<file path="config.mk">
export PLATFORM = asap7
export DESIGN_NAME = alu_issue_ctrl
export DESIGN_NICKNAME = d
export VERILOG_FILES = /design/src/rtl/alu_issue_ctrl.sv
export SDC_FILE = /design/constraint.sdc
export NUM_CORES = 1
export LEC_CHECK = 0
export BUFFER_PORTS_ARGS = -buffer_cell BUFx2_ASAP7_75t_R
export CAP_MARGIN = 30
export CORE_ASPECT_RATIO = 1.4
export CORE_MARGIN = 1
export CORE_UTILIZATION = 40
export CORNER = TC
export DETAILED_ROUTE_END_ITERATION = 8
export GPL_ROUTABILITY_DRIVEN = 1
export PLACE_DENSITY = 0.68
export SLEW_MARGIN = 10
export SYNTH_ARGS = -nofsm -noshare
export SYNTH_HDL_FRONTEND = slang
export SYNTH_SLANG_ARGS = --single-unit
</file>
<file path="constraint.sdc">
# times in ps, capacitances in fF
create_clock -name clk -period 310 [get_ports clk]
set_input_delay 46.5 -clock clk [delete_from_list [all_inputs] [get_ports clk]]
set_output_delay 46.5 -clock clk [all_outputs]
set_load 2 [all_outputs]
</file>
<file path="src/rtl/alu_issue_ctrl.sv">
// Issues one ALU operation per request handshake, waits a per-opcode latency, then
// returns the captured result/flags on a valid/ready response channel; owns HI/LO.
module alu_issue_ctrl #(
  parameter int WIDTH        = 32,
  parameter int OP_W         = 7,
  parameter int ALU_LATENCY  = 1,
  parameter int MULT_LATENCY = 2
) (
  input  logic             clk,
  input  logic             rst_n,
  input  logic             req_valid,
  output logic             req_ready,
  input  logic [OP_W-1:0]  req_op,
  input  logic [WIDTH-1:0] req_a,
  input  logic [WIDTH-1:0] req_b,
  output logic [WIDTH-1:0] alu_input1,
  output logic [WIDTH-1:0] alu_input2,
  output logic [OP_W-1:0]  alu_aluOp,
  input  logic [WIDTH-1:0] alu_result,
  input  logic [WIDTH-1:0] alu_hi,
  input  logic [WIDTH-1:0] alu_lo,
  input  logic             alu_z,
  input  logic             alu_ov,
  input  logic             alu_cy,
  input  logic             alu_sign,
  output logic             rsp_valid,
  input  logic             rsp_ready,
  output logic [WIDTH-1:0] rsp_result,
  output logic [3:0]       rsp_flags,
  output logic [WIDTH-1:0] hi_reg,
  output logic [WIDTH-1:0] lo_reg,
  output logic             busy
);

  localparam logic [1:0] S_IDLE  = 2'd0;
  localparam logic [1:0] S_ISSUE = 2'd1;
  localparam logic [1:0] S_RESP  = 2'd2;

  localparam int MAX_LAT = (ALU_LATENCY > MULT_LATENCY) ? ALU_LATENCY : MULT_LATENCY;
  localparam int CNT_W   = $clog2(MAX_LAT + 1);

  localparam logic [OP_W-1:0] OP_MULTU = OP_W'(1);
  localparam logic [OP_W-1:0] OP_MULT  = OP_W'(2);

  function automatic logic is_mul(input logic [OP_W-1:0] op);
    return (op == OP_MULTU) || (op == OP_MULT);
  endfunction

  logic [1:0]       state_q, state_d;
  logic [CNT_W-1:0] cnt_q, cnt_d;
  logic [WIDTH-1:0] in1_q, in1_d;
  logic [WIDTH-1:0] in2_q, in2_d;
  logic [OP_W-1:0]  op_q, op_d;
  logic [WIDTH-1:0] result_q, result_d;
  logic [3:0]       flags_q, flags_d;
  logic [WIDTH-1:0] hi_q, hi_d;
  logic [WIDTH-1:0] lo_q, lo_d;

  // Gated by rst_n so the request side reads not-ready while reset is asserted.
  assign req_ready  = (state_q == S_IDLE) && rst_n;
  assign rsp_valid  = (state_q == S_RESP);
  assign busy       = (state_q != S_IDLE);
  assign alu_input1 = in1_q;
  assign alu_input2 = in2_q;
  assign alu_aluOp  = op_q;
  assign rsp_result = result_q;
  assign rsp_flags  = flags_q;
  assign hi_reg     = hi_q;
  assign lo_reg     = lo_q;

  always_comb begin
    state_d  = state_q;
    cnt_d    = cnt_q;
    in1_d    = in1_q;
    in2_d    = in2_q;
    op_d     = op_q;
    result_d = result_q;
    flags_d  = flags_q;
    hi_d     = hi_q;
    lo_d     = lo_q;
    case (state_q)
      S_IDLE: begin
        if (req_valid && req_ready) begin
          in1_d   = req_a;
          in2_d   = req_b;
          op_d    = req_op;
          cnt_d   = is_mul(req_op) ? CNT_W'(MULT_LATENCY) : CNT_W'(ALU_LATENCY);
          state_d = S_ISSUE;
        end
      end
      S_ISSUE: begin
        cnt_d = cnt_q - CNT_W'(1);
        // The edge that sees cnt==1 is the sample point for the ALU outputs.
        if (cnt_q == CNT_W'(1)) begin
          result_d = alu_result;
          flags_d  = {alu_sign, alu_cy, alu_ov, alu_z};
          if (is_mul(op_q)) begin
            hi_d = alu_hi;
            lo_d = alu_lo;
          end
          state_d = S_RESP;
        end
      end
      S_RESP: begin
        if (rsp_ready) state_d = S_IDLE;
      end
      default: state_d = S_IDLE;
    endcase
  end

  always_ff @(posedge clk or negedge rst_n) begin
    if (!rst_n) begin
      state_q  <= S_IDLE;
      cnt_q    <= '0;
      in1_q    <= '0;
      in2_q    <= '0;
      op_q     <= '0;
      result_q <= '0;
      flags_q  <= '0;
      hi_q     <= '0;
      lo_q     <= '0;
    end else begin
      state_q  <= state_d;
      cnt_q    <= cnt_d;
      in1_q    <= in1_d;
      in2_q    <= in2_d;
      op_q     <= op_d;
      result_q <= result_d;
      flags_q  <= flags_d;
      hi_q     <= hi_d;
      lo_q     <= lo_d;
    end
  end

endmodule
</file>
After elaboration in Yosys (flattened, before gate mapping)
Cells that the tools add are included.

word-level totals
  flip-flop bits (word level) = 175
  output and inout port bits = 174
  logic and storage cells = 39

cells by class
  $add $sub $neg = 1
  equality and inequality tests = 10
  multiplexer cells = 7
  reduce and logical (&&, ||, !) cells = 12

operators by type and width
  operator                                                            number
  7-bit by 1-bit == test with 1-bit output, second input constant     2
  7-bit by 2-bit == test with 1-bit output, second input constant     2
  2-bit two-way mux                                                   5
  2-bit one-hot mux with 3 select lines                               1
  2-bit AND reduction                                                 3
  3-bit AND reduction                                                 2
  2-bit by 1-bit == test with 1-bit output, second input constant     2
  2-bit by 1-bit != test with 1-bit output, second input constant     2
  2-bit one-hot mux with 2 select lines                               1
  2-bit nonzero test                                                  2
  2-bit == test, second input constant                                1
  1-bit logical AND                                                   2
  2-bit zero test                                                     1
  1-bit logical OR                                                    2
  2-bit != test, second input constant                                1
  2-bit by 1-bit subtractor with 2-bit output, second input constant  1

Longest topological paths before layout
Gate-level depths: netlist of run 1.

  depth in word-level cells = 5
  mapped depth = 6
  mapped depth without buffers = 4

Worst setup path before layout of run 1
OpenSTA, ideal clock, no wires.

  path type = register to register
  start = reg state_q[0]
  end = reg hi_q[0] (netlist: hi_reg[0])
  library setup time = 18.8 ps
  arrival time = 232.4 ps
  data required time = 291.2 ps
  slack = 58.8 ps
  stages on the path, launching flop included = 7
  path buffers = 2
  clock period less this slack = 251.2 ps
  cells stage by stage = DFFASRHQNx1 > INVx1 > AND5x2 > BUFx12f > BUFx6f > AND3x1 > AO21x2

between the ends
  longest elaborated chain between the ends = 2

RTL lines
  what                                      RTL line  source
  start: declaration                        49        logic [1:0] state_q, state_d;
  start signal: assignment                  123       state_q <= state_d;
  2-bit by 1-bit == test with 1-bit output  81        case (state_q)
  3-bit AND reduction (no source line)      n/a
  end signal: assignment                    130       hi_q <= hi_d;
  end: declaration                          56        logic [WIDTH-1:0] hi_q, hi_d;

Every way passes these cells.
A chain may end at the register's enable or synchronous reset.

Final worst setup path of run 1
  start = reg op_q[0] (netlist: alu_aluOp[0])
  end = reg hi_q[24] (netlist: hi_reg[24])

between the ends
  longest elaborated chain between the ends = 3
  elaborated cells between the ends (all ways) = 4
  classes of those cells = eq/ne (2); reduce/logical (2)

RTL lines
  what                                                                                                  RTL line  source
  start: declaration                                                                                    53        logic [OP_W-1:0] op_q, op_d;
  start signal: assignment                                                                              127       op_q <= op_d;
  7-bit by 1-bit == test with 1-bit output or 7-bit by 2-bit == test with 1-bit output (tied branches)  46        return (op == OP_MULTU) || (op == OP_MULT);
  1-bit logical OR (*)                                                                                  46
  3-bit AND reduction (no source line) (*)                                                              n/a

Every way passes the cells marked *; elsewhere a longest branch is shown, timed or not.

==> flow_metrics.tcl, run 1 <==
set metrics [dict create \
    status "finished, final reports clean" \
    powerDensity_nw_per_um2 18500 \
    finalSetupTns_ps 0 \
    place_ws_ps 34.1 \
    viasPerCell 5.75 \
    dp_hpwl_um 2100 \
    overflow 0 \
    peakVddDrop_mv 5.04 \
    rsz0062_at_grt "false" \
    drv_cap 0 \
    final.setup_skew_ps 7.38 \
    crit_type "reg2reg" \
    slew_headroom_pct 21.3 \
    globalRouteTotalUtil_pct 10.4 \
    cts_setup_buffers 0 \
    diodes 0 \
    setup_viol 0 \
    netlist_area_um2 112 \
    cp_max_fo 63 \
    finalCritPeriodShare_pct 99.0 \
    seqPwrFrac_pct 37.9 \
    rrSetupSlack_ps 3 \
    timing.rr.start "alu_aluOp[0]" \
    place_congestion 0.567 \
    p_leak_nw 123 \
    synth_area_per_cell_um2 0.148 \
    layout.nets 1731 \
    synthDistinctLibCells 25 \
    grt_max_degree 103 \
    clkSlewWorstSetupHoldPaths_ps 17 \
    dr.pass1.iters 2 \
    antenna_left 0 \
    final_hold_viol_count 0 \
    arrival_ps 374 \
    cts_hold_buf 281 \
    whs_ps 0.343 \
    worstSetupStartpointType "flip-flop" \
    max_slew.worst_pin.slew_ps 252 \
    syn_inst 759 \
    switching_share_pct 36.5 \
    ys_seq_area_share_pct 59.0 \
    hold_path.class "in2async" \
    wirelength_um 3030 \
    internal-power_mw 2.03 \
    wire_per_inst_um 1.77 \
    syn_to_final_growth_pct 53.4 \
    end_kind "flip-flop" \
    cts_buffer_depth 2 \
    ys_ff_latch 175 \
    clk_latency_ps 88 \
    p_total_mw 3.19 \
    r2r-end "hi_reg[24]" \
    dr.first_iter.drc_count 192 \
    die_h_um 21.8 \
    worst_setup_path_startpoint "alu_aluOp[0]" \
    drive_gt1_share_pct 47.5 \
    cts_buffers 17 \
    vias 9837 \
    period_needed_ps 307 \
    start_util_pct 40.5 \
    fin_ws_ps 3.20 \
    pin_count 349 \
    dieArea_um2 353 \
    grt_pass1_vias 9634 \
    coreArea_um2 278 \
    max_freq_mhz 3260 \
    die_w_um 16.2 \
    switchingPower_mw 1.16 \
    port_buffers 348 \
    clockRootBuffer "BUFx4" \
    yosys_warnings 1 \
    slew_violations 0 \
    tritoncts "built" \
    p_clk_share_pct 16.8 \
    p_comb_share_pct 45.3 \
    required_ps 377 \
    cts_max_level 4 \
    grt_pass1_wl_um 4760 \
    drc 0 \
    cts_resized 0 \
    row_count 73 \
    cts_sinks 175 \
    reg2regPathDepth 5 \
]
[how the worst max path moves through the flow]
stage	to	slack (ps)
finish	hi_reg[24]	3
global route	hi_reg[24]	6
CTS	rsp_valid	23
detailed placement	hi_reg[24]	34
global placement	lo_reg[16]	37
floorplan	hi_reg[0]	59
[logic make-up after synthesis]
group	share of synthesized area, %
XOR/XNOR	0.441
other	0.0389
flip-flops	59.0
buffers and inverters	11.0
AND/OR/NAND/NOR	14.7
AO/OA/AOI/OAI	14.8
[final cells by class]
class / count / area, um2
multi-input combinational: 365 / 33.7
timing repair buffer: 647 / 48.1
clock inverter: 4 / 0.321
tap: 146 / 4.26
clock buffer: 25 / 4.52
fill: 1349 / 105
tie: 175 / 7.65
sequential: 175 / 66.3
inverter: 175 / 7.65
[layer usage]
metal	wire length (um)	up-vias	GRT usage, %
M1	-	3740	-
M2	962	5101	20.4
M3	1540	780	22.3
M4	346	216	4.24
M5	186	0	4.33
M6	0	0	0
M7	0	-	0
[cells in the final DEF, fill, tap and decap left out, types with 2 or more instances in the layout]
cell | netlist | routed
BUFx2 | 12 | 631
INVx1 | 175 | 175
DFFASRHQNx1 | 175 | 175
TIEHIx1 | 1 | 175
AO21x1 | 114 | 114
NOR2x1 | 107 | 107
AND3x1 | 65 | 65
AO21x2 | 60 | 60
BUFx10 | 0 | 18
BUFx6f | 11 | 10
BUFx3 | 15 | 8
BUFx8 | 4 | 3
NAND2x2 | 2 | 2
AND2x2 | 2 | 2
NAND2x1 | 2 | 2
AOI21x1 | 2 | 2
OR4x1 | 2 | 2
XNOR2x2 | 2 | 2
INVx3 | 0 | 2
INVx4 | 0 | 2
[metrics by stage]
step                util [%]  std cells  instance area (um2)
finish                  62.1       1712                  172
global route            62.1       1712                  172
CTS                     62.1       1712                  172
detailed placement      53.0       1402                  147
global placement        53.0       1402                  147
floorplan                  -        933                  120
[cells in the mapped netlist (all sizes together)]
| master | n | area share (%) |
|---|---|---|
| AND5 | 2 | 0.36 |
| XOR2 | 1 | 0.16 |
| DFFASRHQN | 175 | 59 |
| INV | 175 | 6.8 |
| BUF | 43 | 4.2 |
| AND2 | 2 | 0.16 |
| AOI21 | 2 | 0.21 |
| AOI22 | 1 | 0.13 |
| NAND2 | 4 | 0.41 |
| AND4 | 1 | 0.091 |
| OR4 | 2 | 0.18 |
| NOR2 | 108 | 8.5 |
| AO22 | 1 | 0.12 |
| AO21 | 174 | 14 |
| TIEHI | 1 | 0.039 |
| XNOR2 | 2 | 0.29 |
| AND3 | 65 | 5.1 |
[critical path, stage by stage (launching register included)]
cell         delay (ps)
DFFASRHQNx1          73
XOR2x1               29
AND5x2               49
BUFx6f               31
AND3x1               40
AO21x2               18
[power groups by stage]
stage | combinational [mW] | clock [mW] | sequential, mW
floorplan | 0.950 | 0 | 1.20
CTS | 1.44 | 0.545 | 1.21
finish | 1.44 | 0.536 | 1.21
global route | 1.51 | 0.564 | 1.23
detailed placement | 1.38 | 0 | 1.22
global placement | 1.37 | 0 | 1.22
No activity file was read; power rests on OpenSTA's default activity.
==> inputs of run 2 (changes only) <==
--- a/config.mk
+++ b/config.mk
@@ -7,13 +7,14 @@
 export LEC_CHECK = 0
 export BUFFER_PORTS_ARGS = -buffer_cell BUFx2_ASAP7_75t_R
 export CAP_MARGIN = 30
-export CORE_ASPECT_RATIO = 1.4
+export CORE_ASPECT_RATIO = 1.5
 export CORE_MARGIN = 1
 export CORE_UTILIZATION = 40
 export CORNER = TC
 export DETAILED_ROUTE_END_ITERATION = 8
 export GPL_ROUTABILITY_DRIVEN = 1
 export PLACE_DENSITY = 0.68
+export REMOVE_ABC_BUFFERS = 1
 export SLEW_MARGIN = 10
 export SYNTH_ARGS = -nofsm -noshare
 export SYNTH_HDL_FRONTEND = slang
==> flow_metrics.tcl, run 2 (synthesis results as in run 1) <==
set metrics [dict create \
    status "finished, final reports clean" \
    final_common_cell "BUFx2" \
    finalCritPeriodShare_pct 91.9 \
    cpPeakStageDelay_ps 85 \
    switchingPower_mw 1.17 \
    max_freq_mhz 3510 \
    overflow 0 \
    fillCellCount 1387 \
    tritoncts "built" \
    final_cell_mix "631 x BUFx2, 175 x INVx1, 175 x DFFASRHQNx1, 175 x TIEHIx1, 114 x AO21x1" \
    cp_num_buf_inv 2 \
    drive_gt1_share_pct 47.7 \
    dr.first_iter.drc_count 260 \
    required_ps 264 \
    clockRootBuffer "BUFx4" \
    cp_max_fo 6 \
    row_count 75 \
    place_congestion 0.564 \
    powerDensity_nw_per_um2 18500 \
    grt_pass1_wl_um 4670 \
    layout.nets 1735 \
    worst_setup_path_startpoint "state_q[1]" \
    arrival_ps 239 \
    min_from "alu_hi[22]" \
    cts_max_level 4 \
    p_leak_nw 126 \
    final_hold_viol_count 0 \
    dr.pass1.iters 4 \
    peakVddDrop_mv 5.08 \
    cts_resized 0 \
    viasPerCell 5.65 \
    timing.rr.start "alu_aluOp[0]" \
    die_w_um 15.7 \
    slew_violations 0 \
    wl_m2_um 992 \
    final.setup_skew_ps 6.57 \
    wl_m4_um 420 \
    finalSetupTns_ps 0 \
    max_slew.worst_pin.slew_ps 162 \
    cp_slowest_cell "DFFASRHQNx1" \
    regArea_um2 66.3 \
    coreArea_um2 277 \
    dp_hpwl_um 2020 \
    pin_count 349 \
    drv_cap 0 \
    fin_cells 1723 \
    seqPwrFrac_pct 37.5 \
    wirelength_um 2940 \
    start_util_pct 40.6 \
    wl_m3_um 1370 \
    internal-power_mw 2.05 \
    cts_buffers 17 \
    grt_max_degree 176 \
    slew_headroom_pct 49.3 \
    globalRouteTotalUtil_pct 10.2 \
    wire_per_inst_um 1.71 \
    diodes 0 \
    cp_top_family "flip-flops" \
    whs_ps 8.28 \
    dieArea_um2 354 \
    die_h_um 22.5 \
    cts_sinks 175 \
    syn_to_final_growth_pct 54.7 \
    path_cells "INVx1 -> AND2x2 -> BUFx2" \
    hold_path.class "in2reg" \
    vias 9737 \
    grt_pass1_vias 9430 \
    final_cell_area_um2 174 \
    cts_buffer_depth 2 \
    clk_latency_ps 87 \
    p_total_mw 3.22 \
    drc 0 \
    crit_type "reg2out" \
    clkSlewWorstSetupHoldPaths_ps 19 \
    place_inst 1407 \
    period_needed_ps 285 \
    worstSetupStartpointType "flip-flop" \
    end_kind "output pin" \
    p_clk_share_pct 17.3 \
    setup_viol 0 \
    placedInstanceArea_um2 147 \
    antenna_left 0 \
    port_buffers 348 \
    rsz0062_at_grt "false" \
    p_comb_share_pct 45.2 \
    multiInputGateArea_um2 33.7 \
    switching_share_pct 36.4 \
]
run 2: cell count changes in the layout (fill, tap and decap cells not counted), sizes merged:
cell,before,now
BUF,672,676
INV,179,182
run 2: path summary, 6_finish.rpt:
| kind | endpoint | slack (ps) | cells after the start |
|---|---|---|---|
| setup / recovery | rsp_valid | 25 | 3 |
| hold / removal | hi_reg[22] | 8 | 4 |
| setup reg to reg | hi_reg[19] | 29 | 5 |
| hold reg to reg | hi_reg[31] | 71 | 2 |
| max in group asynchronous | alu_input1[4] | 196 | 5 |
| min in group asynchronous | hi_reg[26] | 12 | 4 |
run 2: repair_timing:
action / CTS / global route
hold buffers: 280 / 2
hold endpoints to repair: 173 / 23
setup buffers: 0 / 0
run 2: power groups by stage:
| stage | sequential (mW) | combinational [mW] | clock (mW) |
|---|---|---|---|
| after floorplan | 1.20 | 0.905 | 0 |
| after global placement | 1.21 | 1.38 | 0 |
| after detailed placement | 1.22 | 1.38 | 0 |
| after CTS | 1.20 | 1.45 | 0.565 |
| after global routing | 1.22 | 1.53 | 0.585 |
| final | 1.20 | 1.45 | 0.556 |
run 2: worst min-delay path, stage by stage:
cell,delay (ps)
BUFx2,15
BUFx2,17
AND3x1,13
AO21x2,19
run 2: stage by stage:
| stage | util (%) | setup WS [ps] |
|---|---|---|
| after floorplan | - | -137 |
| after CTS | 62.5 | 19.5 |
| after global placement | 53.3 | 42.0 |
| after global routing | 62.9 | 9.88 |
| final | 62.9 | 25.0 |
| after detailed placement | 53.3 | 38.4 |
run 2: cell type report:
| cell class | count | share of cell area [%] |
|---|---|---|
| tie | 175 | 4.40 |
| sequential | 175 | 38.1 |
| clock inverter | 7 | 0.344 |
| tap | 150 | 2.51 |
| clock buffer | 25 | 2.64 |
| multi-input combinational | 365 | 19.3 |
| timing repair buffer | 651 | 28.2 |
| inverter | 175 | 4.40 |
run 2: layer usage:
| layer | GRT usage (%) | share of wire, % |
|---|---|---|
| M2 | 21.4 | 34 |
| M3 | 19.8 | 47 |
| M4 | 5.29 | 14 |
| M5 | 3.95 | 5.3 |
| M6 | 0 | 0 |
| M7 | 0 | 0 |
